==> src/rtl/pipe_pkg.sv <==
`default_nettype none
// ============================================================================
//  Module      : pipe_pkg
//  Description : Shared encodings for the pipeline hazard controller:
//                next-PC ops, writeback selects, forwarding selects, FSM state.
//  Revision    : 1.0  initial release
// ============================================================================
package pipe_pkg;

  // Next-PC operation carried by the instruction in EX
  localparam logic [1:0] NPC_PC4  = 2'b00;
  localparam logic [1:0] NPC_BR   = 2'b01;
  localparam logic [1:0] NPC_JAL  = 2'b10;
  localparam logic [1:0] NPC_JALR = 2'b11;

  // Register-file writeback source; WSEL_RAM identifies a load
  localparam logic [1:0] WSEL_ALU = 2'b00;
  localparam logic [1:0] WSEL_RAM = 2'b01;
  localparam logic [1:0] WSEL_PC4 = 2'b10;
  localparam logic [1:0] WSEL_IMM = 2'b11;

  // EX operand source selects
  localparam logic [1:0] FWD_RF  = 2'b00;
  localparam logic [1:0] FWD_MEM = 2'b01;
  localparam logic [1:0] FWD_WB  = 2'b10;

  // Memory-wait monitor state
  typedef enum logic [0:0] {
    ST_RUN  = 1'b0,
    ST_WAIT = 1'b1
  } state_e;

  // True when the EX instruction changes control flow
  function automatic logic is_redirect(input logic [1:0] npc_op,
                                       input logic       br_taken);
    logic r;
    r = 1'b0;
    case (npc_op)
      NPC_BR:   r = br_taken;
      NPC_JAL:  r = 1'b1;
      NPC_JALR: r = 1'b1;
      default:  r = 1'b0;
    endcase
    return r;
  endfunction

endpackage
`default_nettype wire

==> src/rtl/pipe_hazard_ctrl_fwd_sel.sv <==
`default_nettype none
// ============================================================================
//  Module      : fwd_sel
//  Description : Forwarding source select for one EX operand. The younger
//                result in EX/MEM has priority over the one in MEM/WB; x0 is
//                never forwarded.
//  Revision    : 1.0  initial release
// ============================================================================
module fwd_sel (
  input  logic [4:0] ex_rs,
  input  logic [4:0] mem_rd,
  input  logic       mem_rf_we,
  input  logic [4:0] wb_rd,
  input  logic       wb_rf_we,
  output logic [1:0] sel
);
  import pipe_pkg::*;

  // Priority match: MEM first, then WB, else register file
  always_comb begin
    sel = FWD_RF;
    if (mem_rf_we && (mem_rd != 5'd0) && (mem_rd == ex_rs)) begin
      sel = FWD_MEM;
    end else if (wb_rf_we && (wb_rd != 5'd0) && (wb_rd == ex_rs)) begin
      sel = FWD_WB;
    end
  end

endmodule
`default_nettype wire

==> src/rtl/pipe_hazard_ctrl.sv <==
`default_nettype none
// ============================================================================
//  Module      : pipe_hazard_ctrl
//  Description : Stall/flush generation for the five pipeline registers,
//                EX operand forwarding selects, data-memory wait timeout
//                monitor and saturating stall/flush performance counters.
//  Revision    : 1.0  initial release
// ============================================================================
module pipe_hazard_ctrl #(
  parameter int TIMEOUT = 64
) (
  input  logic        clk,
  input  logic        rst,
  input  logic [4:0]  id_rs1,
  input  logic [4:0]  id_rs2,
  input  logic        id_rs1_used,
  input  logic        id_rs2_used,
  input  logic [4:0]  ex_rs1,
  input  logic [4:0]  ex_rs2,
  input  logic [4:0]  ex_rd,
  input  logic        ex_rf_we,
  input  logic [1:0]  ex_rf_wsel,
  input  logic [1:0]  ex_npc_op,
  input  logic        ex_br_taken,
  input  logic [4:0]  mem_rd,
  input  logic        mem_rf_we,
  input  logic [4:0]  wb_rd,
  input  logic        wb_rf_we,
  input  logic        dmem_req,
  input  logic        dmem_ack,
  output logic        pc_stall,
  output logic        if_id_stall,
  output logic        if_id_flush,
  output logic        id_ex_stall,
  output logic        id_ex_flush,
  output logic        ex_mem_stall,
  output logic        mem_wb_flush,
  output logic [1:0]  fwd_rs1_sel,
  output logic [1:0]  fwd_rs2_sel,
  output logic        err_timeout,
  output logic [31:0] stall_cnt,
  output logic [31:0] flush_cnt
);
  import pipe_pkg::*;

  localparam int         CW        = $clog2(TIMEOUT + 1);
  localparam logic [CW-1:0] C_TIMEOUT = CW'(TIMEOUT);
  localparam logic [0:0] S_RUN     = ST_RUN;
  localparam logic [0:0] S_WAIT    = ST_WAIT;

  logic          mem_wait;
  logic          redirect;
  logic          load_use;
  logic          id_hit;
  logic [1:0]    fwd1_raw;
  logic [1:0]    fwd2_raw;

  logic          sup_q,   sup_d;
  logic [0:0]    state_q, state_d;
  logic [CW-1:0] wcnt_q,  wcnt_d;
  logic          err_q,   err_d;
  logic [31:0]   stall_cnt_q, stall_cnt_d;
  logic [31:0]   flush_cnt_q, flush_cnt_d;

  // Hazard classification in priority order: mem_wait > redirect > load_use.
  // A redirect during mem_wait is simply held by the EX stall until the wait ends.
  always_comb begin
    mem_wait = dmem_req & ~dmem_ack;
    redirect = is_redirect(ex_npc_op, ex_br_taken) & ~mem_wait;
    id_hit   = (id_rs1_used && (id_rs1 == ex_rd)) ||
               (id_rs2_used && (id_rs2 == ex_rd));
    // The suppress bit masks load_use while ID holds a just-flushed bubble
    load_use = (ex_rf_wsel == WSEL_RAM) && ex_rf_we && (ex_rd != 5'd0) &&
               id_hit && !mem_wait && !redirect && !sup_q;
  end

  // Stall/flush drive; everything is held at 0 while in reset
  always_comb begin
    pc_stall     = 1'b0;
    if_id_stall  = 1'b0;
    if_id_flush  = 1'b0;
    id_ex_stall  = 1'b0;
    id_ex_flush  = 1'b0;
    ex_mem_stall = 1'b0;
    mem_wb_flush = 1'b0;
    if (!rst) begin
      if (mem_wait) begin
        pc_stall     = 1'b1;
        if_id_stall  = 1'b1;
        id_ex_stall  = 1'b1;
        ex_mem_stall = 1'b1;
        mem_wb_flush = 1'b1;
      end else if (redirect) begin
        if_id_flush  = 1'b1;
        id_ex_flush  = 1'b1;
      end else if (load_use) begin
        pc_stall     = 1'b1;
        if_id_stall  = 1'b1;
        id_ex_flush  = 1'b1;
      end
    end
  end

  fwd_sel u_fwd_rs1 (
    .ex_rs     (ex_rs1),
    .mem_rd    (mem_rd),
    .mem_rf_we (mem_rf_we),
    .wb_rd     (wb_rd),
    .wb_rf_we  (wb_rf_we),
    .sel       (fwd1_raw)
  );

  fwd_sel u_fwd_rs2 (
    .ex_rs     (ex_rs2),
    .mem_rd    (mem_rd),
    .mem_rf_we (mem_rf_we),
    .wb_rd     (wb_rd),
    .wb_rf_we  (wb_rf_we),
    .sel       (fwd2_raw)
  );

  // Forward selects, forced to register-file source during reset
  always_comb begin
    fwd_rs1_sel = rst ? FWD_RF : fwd1_raw;
    fwd_rs2_sel = rst ? FWD_RF : fwd2_raw;
  end

  // Next-state for suppress bit and saturating performance counters
  always_comb begin
    sup_d       = redirect;
    stall_cnt_d = stall_cnt_q;
    flush_cnt_d = flush_cnt_q;
    if (pc_stall && (stall_cnt_q != 32'hFFFF_FFFF)) begin
      stall_cnt_d = stall_cnt_q + 32'd1;
    end
    if ((if_id_flush || id_ex_flush) && (flush_cnt_q != 32'hFFFF_FFFF)) begin
      flush_cnt_d = flush_cnt_q + 32'd1;
    end
  end

  // Memory-wait monitor: counts cycles spent in WAIT and latches a timeout
  always_comb begin
    state_d = state_q;
    wcnt_d  = wcnt_q;
    err_d   = err_q;
    case (state_q)
      S_RUN: begin
        if (mem_wait) begin
          state_d = S_WAIT;
          wcnt_d  = '0;
        end
      end
      S_WAIT: begin
        if (wcnt_q != C_TIMEOUT) begin
          wcnt_d = wcnt_q + CW'(1);
        end
        if (wcnt_d == C_TIMEOUT) begin
          err_d = 1'b1;
        end
        if (dmem_ack || !dmem_req) begin
          state_d = S_RUN;
        end
      end
      default: begin
        state_d = S_RUN;
        wcnt_d  = '0;
      end
    endcase
  end

  // State registers with asynchronous active-high reset
  always_ff @(posedge clk or posedge rst) begin
    if (rst) begin
      sup_q       <= 1'b0;
      state_q     <= S_RUN;
      wcnt_q      <= '0;
      err_q       <= 1'b0;
      stall_cnt_q <= 32'd0;
      flush_cnt_q <= 32'd0;
    end else begin
      sup_q       <= sup_d;
      state_q     <= state_d;
      wcnt_q      <= wcnt_d;
      err_q       <= err_d;
      stall_cnt_q <= stall_cnt_d;
      flush_cnt_q <= flush_cnt_d;
    end
  end

  assign err_timeout = err_q;
  assign stall_cnt   = stall_cnt_q;
  assign flush_cnt   = flush_cnt_q;

endmodule
`default_nettype wire

==> config.mk <==
export PLATFORM = ihp-sg13g2
export DESIGN_NAME = pipe_hazard_ctrl
export DESIGN_NICKNAME = d
export VERILOG_FILES = /design/src/rtl/pipe_pkg.sv /design/src/rtl/pipe_hazard_ctrl_fwd_sel.sv /design/src/rtl/pipe_hazard_ctrl.sv
export SDC_FILE = /design/constraint.sdc
export NUM_CORES = 1
export LEC_CHECK = 0
export BUFFER_PORTS_ARGS = -buffer_cell sg13g2_buf_4
export CORE_ASPECT_RATIO = 1.2
export CORE_MARGIN = 24
export CORE_UTILIZATION = 55
export CTS_BUF_LIST = sg13g2_buf_8
export DETAILED_ROUTE_END_ITERATION = 7
export PLACE_DENSITY_LB_ADDON = 0.15
export SLEW_MARGIN = 25
export SYNTH_ARGS = -nofsm -noshare
export SYNTH_HDL_FRONTEND = slang
export SYNTH_SLANG_ARGS = --single-unit
==> constraint.sdc <==
create_clock -name clk -period 4.4 [get_ports clk]
set_input_delay 0.44 -clock clk [delete_from_list [all_inputs] [get_ports clk]]
set_output_delay 0.44 -clock clk [all_outputs]
set_load 0.005 [all_outputs]
==> flow_metrics.env, run 1 <==
export IMPL_port_buffers=124
export IMPL_n_antenna_cell=0
export IMPL_cts_max_level=4
export IMPL_synth_area_um2=7420
export IMPL_finalHoldViolCount=0
export IMPL_dp_slack_ns=2.29
export IMPL_swShare_pct=16.4
export IMPL_hp_start="err_timeout"
export IMPL_min_delay_path_depth=1
export IMPL_maxCapViolations=0
export IMPL_maxSlewViolCount=0
export IMPL_reg2regPathDepth=8
export IMPL_clockBufferDepth=2
export IMPL_status="finished with violations"
export IMPL_synthFlopType="dfrbpq_1"
export IMPL_slew_headroom_pct=86.3
export IMPL_start_util_pct=56.3
export IMPL_postSynthCellCount=412
export IMPL_cts_tree="done"
export IMPL_worst_endpoint_required_ns=3.96
export IMPL_yosysMostFrequentCell="dfrbpq_1"
export IMPL_taps=0
export IMPL_power_frac_comb_pct=8.0
export IMPL_clock_root_buffer="buf_8"
export IMPL_finClkSkew_ns=0.00451
export IMPL_finalSetupViolations=0
export IMPL_die_w_um=154
export IMPL_clock_sinks=74
export IMPL_row_count=33
export IMPL_p_int_mw=1.30
export IMPL_via_per_inst=6.03
export IMPL_syn_nets=461
export IMPL_crit_path_end_kind="output pin"
export IMPL_synthXorXnorAreaFrac_pct=17.4
export IMPL_yosysSeqAreaShare_pct=48.9
export IMPL_peakVddDrop_v=0.00187
export IMPL_min_to="err_timeout"
export IMPL_avgSynthCellArea_um2=18.0
export IMPL_finalNetCount=600
export IMPL_design_area_um2=9540
export IMPL_fillCellCount=600
export IMPL_placed_cell_area_um2=9110
export IMPL_avgRoutedWirePerCell_um=27.9
export IMPL_rrSetupSlack_ns=2.73
export IMPL_cts_clk_slew_worst_paths_ns=0.03
export IMPL_p_clk_share_pct=29.8
export IMPL_tns_ns=0
export IMPL_drt_pre_antenna_iters=4
export IMPL_synth_top_area_share_pct=48.9
export IMPL_gp_congestion=0.558
export IMPL_vias=3346
export IMPL_die_y_um=175
export IMPL_grt_max_degree=17
export IMPL_ys_top_cells_by_count="74 x dfrbpq_1, 59 x xnor2_1, 32 x nand4_1, 30 x xor2_1"
export IMPL_grt_use_total_pct=8.07
export IMPL_gr_total_overflow=0
export IMPL_pin_count=125
export IMPL_fmax_ghz=0.477
export IMPL_place_inst=532
export IMPL_synthMuxAreaShare_pct=0
export IMPL_synth_top_area_cell="dfrbpq_1"
export IMPL_rsz0062_at_grt="false"
export IMPL_cts_resized=0
export IMPL_drc_errors=0
export IMPL_hold_buffers=0
export IMPL_finalCriticalPeriod_ns=2.10
export IMPL_routed_wirelength_um=15500
export IMPL_grt_antenna_before_repair=0
export IMPL_drtIter0Drc=232
export IMPL_drv_fanout=1
export IMPL_power_leakage_nw=300
export IMPL_path_max_fanout=8
export IMPL_postRouteAntennaNets=0
export IMPL_synthSimpleGateAreaFrac_pct=24.7
export IMPL_grt_pass1_wl_um=24200
export IMPL_worst_ep_arrival_time_ns=1.66
export IMPL_cts_setup_buffers=0
export IMPL_synthDistinctLibCells=35
export IMPL_synth_comb_area_leader="simple AND/OR/NAND/NOR gates"
export IMPL_synth_seq_cells=74
export IMPL_hp_class="reg2reg"
export IMPL_syn2layout_area_growth_pct=28.6
export IMPL_switching_power_mw=0.256
export IMPL_coreArea_um2=13200
export IMPL_grt_pass1_vias=3526
export IMPL_startpoint_type="input pin"
export IMPL_violations="max-fanout violations"
export IMPL_seqPwrFrac_pct=62.3
export IMPL_drive_gt1_share_pct=28.5
export IMPL_stdcell_count=555
export IMPL_reg2reg_from="sup_q"
export IMPL_dp_hpwl_um=12900
export IMPL_synthTopCellsByArea="dfrbpq_1 49%, xnor2_1 12%, xor2_1 5.9%, nand4_1 4.7%, nand3_1 3.2%"
export IMPL_fin_crit_sh_pct=47.6
export IMPL_worstMarginPinSlew_ns=0.344
export IMPL_p_per_area_nw_per_um2=163
export IMPL_regToRegEndpoint="flush_cnt[16]"
export IMPL_layout_setup_ws_ns=2.30
export IMPL_cts_buffers=17
export IMPL_critPathKind="in2out"
export IMPL_synth_warnings=1
export IMPL_synth_compound_area_share_pct=4.43
export IMPL_insertion_delay_ns=0.22
export IMPL_dieArea_um2=27000
state kept, by name, summed over array words and instances (netlist names):
register and flops:
err_timeout 1, flush_cnt 32, stall_cnt 32, state_q 1
sup_q 1, wcnt_q 7
through the flow:
step	util, %	hold slack [ns]	power (mW)
6_report	72.5	0.286	1.56
5_1_grt	72.5	0.298	1.61
4_1_cts	72.5	0.291	1.57
3_5_place_dp	69.2	0.284	1.10
3_3_place_gp	69.2	0.276	1.10
2_1_floorplan	-	0.273	1.03
power groups by stage:
stage | clock network, mW | registers, mW | logic [mW]
global placement | 0 | 0.978 | 0.122
finish | 0.464 | 0.971 | 0.124
floorplan | 0 | 0.970 | 0.0578
CTS | 0.472 | 0.970 | 0.126
global route | 0.499 | 0.974 | 0.135
detailed placement | 0 | 0.978 | 0.125
cells by family (layout without fill, tap and decap cells):
kind of cell | count (synthesis) | in the layout
compound gates | 33 | 33
xor+xnor | 89 | 89
buf+inv | 38 | 181
flops | 74 | 74
simple gates | 178 | 178
critical path, stage by stage:
cell and delay (ns):
buf_4 0.06, xor2_1 0.11, nor4_2 0.20, a22oi_1 0.15
o21ai_1 0.30, buf_1 0.24, buf_4 0.15
final cells by class:
cell class / instances / area (um^2) / share of cell area, %
Inverter: 16 / 102 / 1.06
Multi-Input combinational cell: 300 / 3450 / 36.2
Timing Repair Buffer: 142 / 1930 / 20.2
Clock buffer: 17 / 401 / 4.20
Clock inverter: 6 / 32.7 / 0.342
Sequential cell: 74 / 3630 / 38.0
per-layer routing:
layer	global-route usage (%)	up-vias	routed length, um
Metal1	-	1768	-
Metal2	21.7	1514	8990
Metal3	11.3	64	6030
Metal4	0.538	0	455
Metal5	0	-	0
how the worst max path moves through the flow:
stage                     startpoint  slack [ns]       endpoint  cells after the start
after floorplan                  rst        1.65       pc_stall                      8
after global placement      ex_rd[2]        2.36    id_ex_flush                      7
after detailed placement    ex_rd[2]        2.29  flush_cnt[20]                      9
after CTS                   ex_rd[2]        2.31    id_ex_flush                      7
after global routing        ex_rd[2]        2.17    id_ex_flush                      7
final                       ex_rd[2]        2.30    id_ex_flush                      7
cell usage in the layout (no fill, tap or decap), drive strengths merged:
master  instances
or3             1
inv            22
and3            3
a221oi          2
o21ai          15
nor3           11
nor2           15
nor4           14
and4           13
dfrbpq         74
or2             3
a21oi          10
nand2          27
a22oi           2
a21o            4
nor2b           5
xor2           30
xnor2          59
or4             2
and2           19
buf           159
nand2b          7
nand4          32
nand3          26
(Power assumes the default switching activity.)
==> inputs of run 2 (changes only) <==
--- a/config.mk
+++ b/config.mk
@@ -8,7 +8,7 @@
 export BUFFER_PORTS_ARGS = -buffer_cell sg13g2_buf_4
 export CORE_ASPECT_RATIO = 1.2
 export CORE_MARGIN = 24
-export CORE_UTILIZATION = 55
+export CORE_UTILIZATION = 49
 export CTS_BUF_LIST = sg13g2_buf_8
 export DETAILED_ROUTE_END_ITERATION = 7
 export PLACE_DENSITY_LB_ADDON = 0.15
==> constraint.sdc (replaced) <==
create_clock -name clk -period 1.8 [get_ports clk]
set_input_delay 0.18 -clock clk [delete_from_list [all_inputs] [get_ports clk]]
set_output_delay 0.18 -clock clk [all_outputs]
set_load 0.005 [all_outputs]
==> flow_metrics.env, run 2 (same netlist as run 1, synthesis figures left out) <==
export IMPL_worst_endpoint_required_ns=1.89
export IMPL_worst_ep_arrival_time_ns=1.63
export IMPL_postRouteAntennaNets=0
export IMPL_drt_pre_antenna_iters=4
export IMPL_p_int_mw=3.18
export IMPL_power_leakage_nw=398
export IMPL_design_area_um2=9620
export IMPL_hold_buffers=0
export IMPL_critPathKind="reg2reg"
export IMPL_gp_congestion=0.544
export IMPL_placed_cell_area_um2=9180
export IMPL_finalSetupViolations=0
export IMPL_cts_buffers=17
export IMPL_grt_antenna_before_repair=0
export IMPL_status="finished with violations"
export IMPL_finalCriticalPeriod_ns=1.54
export IMPL_p_clk_share_pct=29.9
export IMPL_die_w_um=160
export IMPL_rsz0062_at_grt="false"
export IMPL_taps=0
export IMPL_clock_sinks=74
export IMPL_gr_total_overflow=0
export IMPL_avgRoutedWirePerCell_um=28.0
export IMPL_via_per_inst=5.95
export IMPL_fin_crit_sh_pct=85.7
export IMPL_mostFrequentLayoutCells="124 x buf_4, 74 x dfrbpq_1, 59 x xnor2_1"
export IMPL_n_antenna_cell=0
export IMPL_cp_top_family="simple AND/OR/NAND/NOR gates"
export IMPL_hp_class="in2reg"
export IMPL_port_buffers=124
export IMPL_slowest_stage="dfrbpq_1"
export IMPL_drive_gt1_share_pct=28.4
export IMPL_crit_buf_inv=2
export IMPL_clock_root_buffer="buf_8"
export IMPL_cts_setup_buffers=0
export IMPL_cpPeakStageDelay_ns=0.25
export IMPL_slew_headroom_pct=85.2
export IMPL_dr_wl_metal4_um=242
export IMPL_grt_max_degree=17
export IMPL_metal2_length_um=9460
export IMPL_cts_max_level=4
export IMPL_crit_chain="nand4_1 -> nor4_2 -> buf_1 -> and4_1 -> nor4_2 -> buf_1 -> nand4_1 -> xnor2_1"
export IMPL_p_per_area_nw_per_um2=398
export IMPL_dieArea_um2=29300
export IMPL_fmax_ghz=0.648
export IMPL_finClkSkew_ns=0.00462
export IMPL_violations="max-fanout violations"
export IMPL_start_util_pct=49.9
export IMPL_finalNetCount=609
export IMPL_coreArea_um2=14900
export IMPL_cts_resized=0
export IMPL_row_count=35
export IMPL_path_max_fanout=8
export IMPL_peakVddDrop_v=0.00561
export IMPL_top_layer_used="Metal4"
export IMPL_routed_wirelength_um=15800
export IMPL_drc_errors=0
export IMPL_switching_power_mw=0.638
export IMPL_maxSlewViolCount=0
export IMPL_finalHoldViolCount=0
export IMPL_tns_ns=0
export IMPL_worstMarginPinSlew_ns=0.371
export IMPL_grt_use_total_pct=7.47
export IMPL_seqPwrFrac_pct=62.1
export IMPL_pin_count=125
export IMPL_vias=3353
export IMPL_cts_clk_slew_worst_paths_ns=0.03
export IMPL_drtIter0Drc=215
export IMPL_insertion_delay_ns=0.22
export IMPL_route_metal3_wl_um=6080
export IMPL_power_frac_comb_pct=8.0
export IMPL_crit_path_end_kind="flip-flop"
export IMPL_swShare_pct=16.7
export IMPL_clockBufferDepth=2
export IMPL_grt_pass1_wl_um=24500
export IMPL_stdcell_count=564
export IMPL_die_y_um=183
export IMPL_drv_fanout=1
export IMPL_mostFrequentLayoutCell="buf_4"
export IMPL_cts_tree="done"
export IMPL_grt_pass1_vias=3502
export IMPL_startpoint_type="flip-flop"
export IMPL_maxCapViolations=0
export IMPL_place_inst=541
export IMPL_dp_hpwl_um=13300
export IMPL_syn2layout_area_growth_pct=29.6
-- run 2: worst min-delay path, cell delays in order --
cell	delay, ns
buf_4	0.07
nor2b_2	0.04
buf_1	0.10
-- run 2: per-stage QoR --
| step | hold slack (ns) | power (mW) | utilization, % | worst slack [ns] |
|---|---|---|---|---|
| 5_1_grt | 0.217 | 3.95 | 64.7 | 0.0936 |
| 6_report | 0.214 | 3.82 | 64.7 | 0.257 |
| 3_5_place_dp | 0.282 | 2.71 | 61.8 | 0.161 |
| 2_1_floorplan | 0.273 | 2.51 | - | 0.276 |
| 3_3_place_gp | 0.280 | 2.70 | 61.8 | 0.189 |
| 4_1_cts | 0.210 | 3.85 | 64.7 | 0.225 |
-- run 2: area by class of cell --
class / count / area, um^2
clock buffers: 17 / 401
repair buffers: 151 / 2000
clock inverters: 6 / 32.7
inverters: 16 / 107
flip-flops and latches: 74 / 3630
multi-input cells: 300 / 3450
fillers: 737 / 5240
-- run 2: layer usage --
layer / vias to the layer above / GRT usage, %
Metal1: 1790 / -
Metal2: 1514 / 20.9
Metal3: 49 / 10.1
Metal4: 0 / 0.169
Metal5: - / 0
-- run 2: power groups by stage --
stage | Clock, mW | Combinational (mW) | Sequential, mW
3_3_place_gp | 0 | 0.304 | 2.39
4_1_cts | 1.16 | 0.313 | 2.38
2_1_floorplan | 0 | 0.141 | 2.37
3_5_place_dp | 0 | 0.311 | 2.40
6_report | 1.14 | 0.306 | 2.37
5_1_grt | 1.23 | 0.334 | 2.38
-- run 2: worst paths after layout --
| kind | end | from | depth (start not counted) | slack (ns) |
|---|---|---|---|---|
| worst max-delay path | stall_cnt[13] | stall_cnt[0] | 8 | 0.26 |
| worst min-delay path | state_q | dmem_ack | 3 | 0.21 |
| worst max register to register | stall_cnt[13] | stall_cnt[0] | 8 | 0.26 |
| worst min register to register | err_timeout | err_timeout | 1 | 0.28 |
| max in group asynchronous | flush_cnt[15] | rst | 6 | 0.64 |
| min in group asynchronous | stall_cnt[20] | rst | 3 | 0.40 |
==> inputs of run 3 (changes only) <==
--- a/config.mk
+++ b/config.mk
@@ -5,10 +5,11 @@
 export SDC_FILE = /design/constraint.sdc
 export NUM_CORES = 1
 export LEC_CHECK = 0
+export ABC_AREA = 1
 export BUFFER_PORTS_ARGS = -buffer_cell sg13g2_buf_4
 export CORE_ASPECT_RATIO = 1.2
 export CORE_MARGIN = 24
-export CORE_UTILIZATION = 49
+export CORE_UTILIZATION = 50
 export CTS_BUF_LIST = sg13g2_buf_8
 export DETAILED_ROUTE_END_ITERATION = 7
 export PLACE_DENSITY_LB_ADDON = 0.15
==> flow_metrics.env, run 3 <==
export IMPL_fmax_ghz=0.383
export IMPL_maxSlewViolCount=0
export IMPL_drtIter0Drc=363
export IMPL_die_y_um=185
export IMPL_syn2layout_area_growth_pct=61.6
export IMPL_yosysMostFrequentCell="nand2_1"
export IMPL_cpPeakStageDelay_ns=0.20
export IMPL_startpoint_type="flip-flop"
export IMPL_grt_max_degree=17
export IMPL_peakVddDrop_v=0.00678
export IMPL_worstMarginPinSlew_ns=0.259
export IMPL_avgSynthCellArea_um2=15.6
export IMPL_finalHoldViolCount=0
export IMPL_synthFlopType="dfrbpq_1"
export IMPL_routed_wirelength_um=22900
export IMPL_mostFrequentLayoutCells="195 x buf_1, 123 x buf_4, 69 x o21ai_1, 69 x dfrbpq_1, 62 x inv_1"
export IMPL_via_per_inst=5.70
export IMPL_hp_class="in2reg"
export IMPL_synth_area_um2=7790
export IMPL_worst_endpoint_required_ns=1.87
export IMPL_drv_fanout=1
export IMPL_status="finished with violations"
export IMPL_worst_ep_arrival_time_ns=2.68
export IMPL_cp_common_cell="nand2_2"
export IMPL_finalNetCount=908
export IMPL_hold_buffers=0
export IMPL_vias=4955
export IMPL_slowest_stage="dfrbpq_2"
export IMPL_grt_antenna_before_repair=0
export IMPL_placed_cell_area_um2=10400
export IMPL_insertion_delay_ns=0.23
export IMPL_synth_seq_cells=74
export IMPL_drc_errors=0
export IMPL_gr_total_overflow=0
export IMPL_n_antenna_cell=0
export IMPL_finalCriticalPeriod_ns=2.61
export IMPL_row_count=35
export IMPL_dp_slack_ns=-0.486
export IMPL_maxCapViolations=0
export IMPL_postSynthCellCount=500
export IMPL_design_area_um2=12600
export IMPL_cts_tree="done"
export IMPL_layout_setup_ws_ns=-0.813
export IMPL_fin_crit_sh_pct=145
export IMPL_clockBufferDepth=2
export IMPL_taps=0
export IMPL_cts_clk_slew_worst_paths_ns=0.03
export IMPL_drt_pre_antenna_iters=4
export IMPL_synthDistinctLibCells=29
export IMPL_crit_chain="nand2_2 -> nor2_2 -> nand2_2 -> nor2b_2 -> nand2_2 -> nor2b_2 -> buf_1 -> nand2_2 -> nor2b_2 -> nand4_1 -> nor2b_2 -> nand2_2 -> nor2_2 -> nand3_1 -> nor3_2 -> nand4_1 -> nor3_2 -> nand3_1 -> nand2_2 -> buf_8 -> buf_16 -> nand2_2 -> o21ai_1"
export IMPL_synth_top_area_share_pct=46.5
export IMPL_tns_ns=-40.77
export IMPL_slew_headroom_pct=89.7
export IMPL_synth_warnings=1
export IMPL_dieArea_um2=29900
export IMPL_clock_sinks=74
export IMPL_pin_count=125
export IMPL_crit_path_end_kind="flip-flop"
export IMPL_violations="max-fanout violations, negative setup slack"
export IMPL_cp_top_family="simple AND/OR/NAND/NOR gates"
export IMPL_avgRoutedWirePerCell_um=26.3
export IMPL_finClkSkew_ns=0.00631
export IMPL_grt_pass1_wl_um=32300
export IMPL_die_w_um=162
export IMPL_crit_buf_inv=3
export IMPL_p_per_area_nw_per_um2=371
export IMPL_synthTopCellsByArea="dfrbpq_1 47%, nand2_1 8.6%, xnor2_1 8.6%, o21ai_1 8.0%, xor2_1 6.3%"
export IMPL_postRouteAntennaNets=0
export IMPL_syn_nets=549
export IMPL_path_max_fanout=5
export IMPL_port_buffers=124
export IMPL_dp_hpwl_um=14000
export IMPL_clock_root_buffer="buf_8"
export IMPL_rsz0062_at_grt="true"
export IMPL_critPathKind="reg2reg"
export IMPL_fillCellCount=504
export IMPL_start_util_pct=51.8
export IMPL_synth_top_area_cell="dfrbpq_1"
export IMPL_grt_use_total_pct=9.55
export IMPL_drive_gt1_share_pct=30.8
export IMPL_power_leakage_nw=283
export IMPL_mostFrequentLayoutCell="buf_1"
export IMPL_finalSetupViolations=65
export IMPL_yosysSeqAreaShare_pct=46.5
export IMPL_coreArea_um2=15100
export IMPL_gp_congestion=0.587
export IMPL_cts_max_level=4
export IMPL_grt_pass1_vias=4706
export IMPL_ys_top_cells_by_count="92 x nand2_1, 74 x dfrbpq_1, 69 x o21ai_1, 51 x inv_1, 46 x xnor2_1"
export IMPL_cts_buffers=17
==> run 3: routing by layer <==
layer	global-route usage [%]	routed length (um)	share of wire (%)
Metal4	0.441	1990	8.7
Metal2	25.5	11800	52
Metal5	0	66	0.29
Metal3	13.7	8990	39
==> run 3: power breakdown <==
group	switching (mW)	internal [mW]
sequential	0.0530	2.37
combinational	0.473	0.570
clock	0.496	0.709
total	1.02	3.65
==> run 3: worst min-delay path: cells and delay by family <==
family / cells / cell delay [ns]
AOI/OAI and AO/OA: 1 / 0.09
buffers and inverters: 2 / 0.09
==> run 3: cells by family after synthesis <==
group	count (synthesis)	share of synthesized area (%)
xor+xnor	80	14.9
flops	74	46.5
buf+inv	68	7.22
simple gates	193	21.2
compound gates	85	10.2
==> run 3: final timing paths <==
check                      slack, ns          from            end  depth (start not counted)
min                             0.18  ex_npc_op[1]          sup_q                          3
max reg2reg                    -0.81  flush_cnt[0]  flush_cnt[13]                         23
min in group asynchronous       0.21           rst  flush_cnt[31]                          2
max                            -0.81  flush_cnt[0]  flush_cnt[13]                         23
min reg2reg                     0.29   err_timeout    err_timeout                          1
max in group asynchronous       0.75           rst      wcnt_q[5]                          5
==> run 3: metrics by stage <==
| step | utilization, % | power [mW] | hold slack, ns | cells |
|---|---|---|---|---|
| after global routing | 83.7 | 4.84 | 0.176 | 870 |
| after global placement | 68.8 | 3.04 | 0.280 | 706 |
| final | 83.7 | 4.67 | 0.179 | 870 |
| after detailed placement | 68.8 | 3.06 | 0.283 | 706 |
| after CTS | 79.2 | 4.39 | 0.164 | 852 |
| after floorplan | - | 2.75 | 0.258 | 500 |
==> run 3: cell type report <==
cell class / instances / area (um^2) / area share (%)
Clock inverter: 13 / 70.8 / 0.562
Sequential cell: 74 / 3630 / 28.9
Clock buffer: 17 / 401 / 3.18
Inverter: 51 / 281 / 2.23
Multi-Input combinational cell: 358 / 3860 / 30.7
Timing Repair Buffer: 357 / 4340 / 34.5
==> run 3: what timing repair did <==
item	CTS	global route
pin swaps	9	15
cloned	0	0
setup buffers	124	46
resized for setup	44	55
setup endpoints to repair	64	64
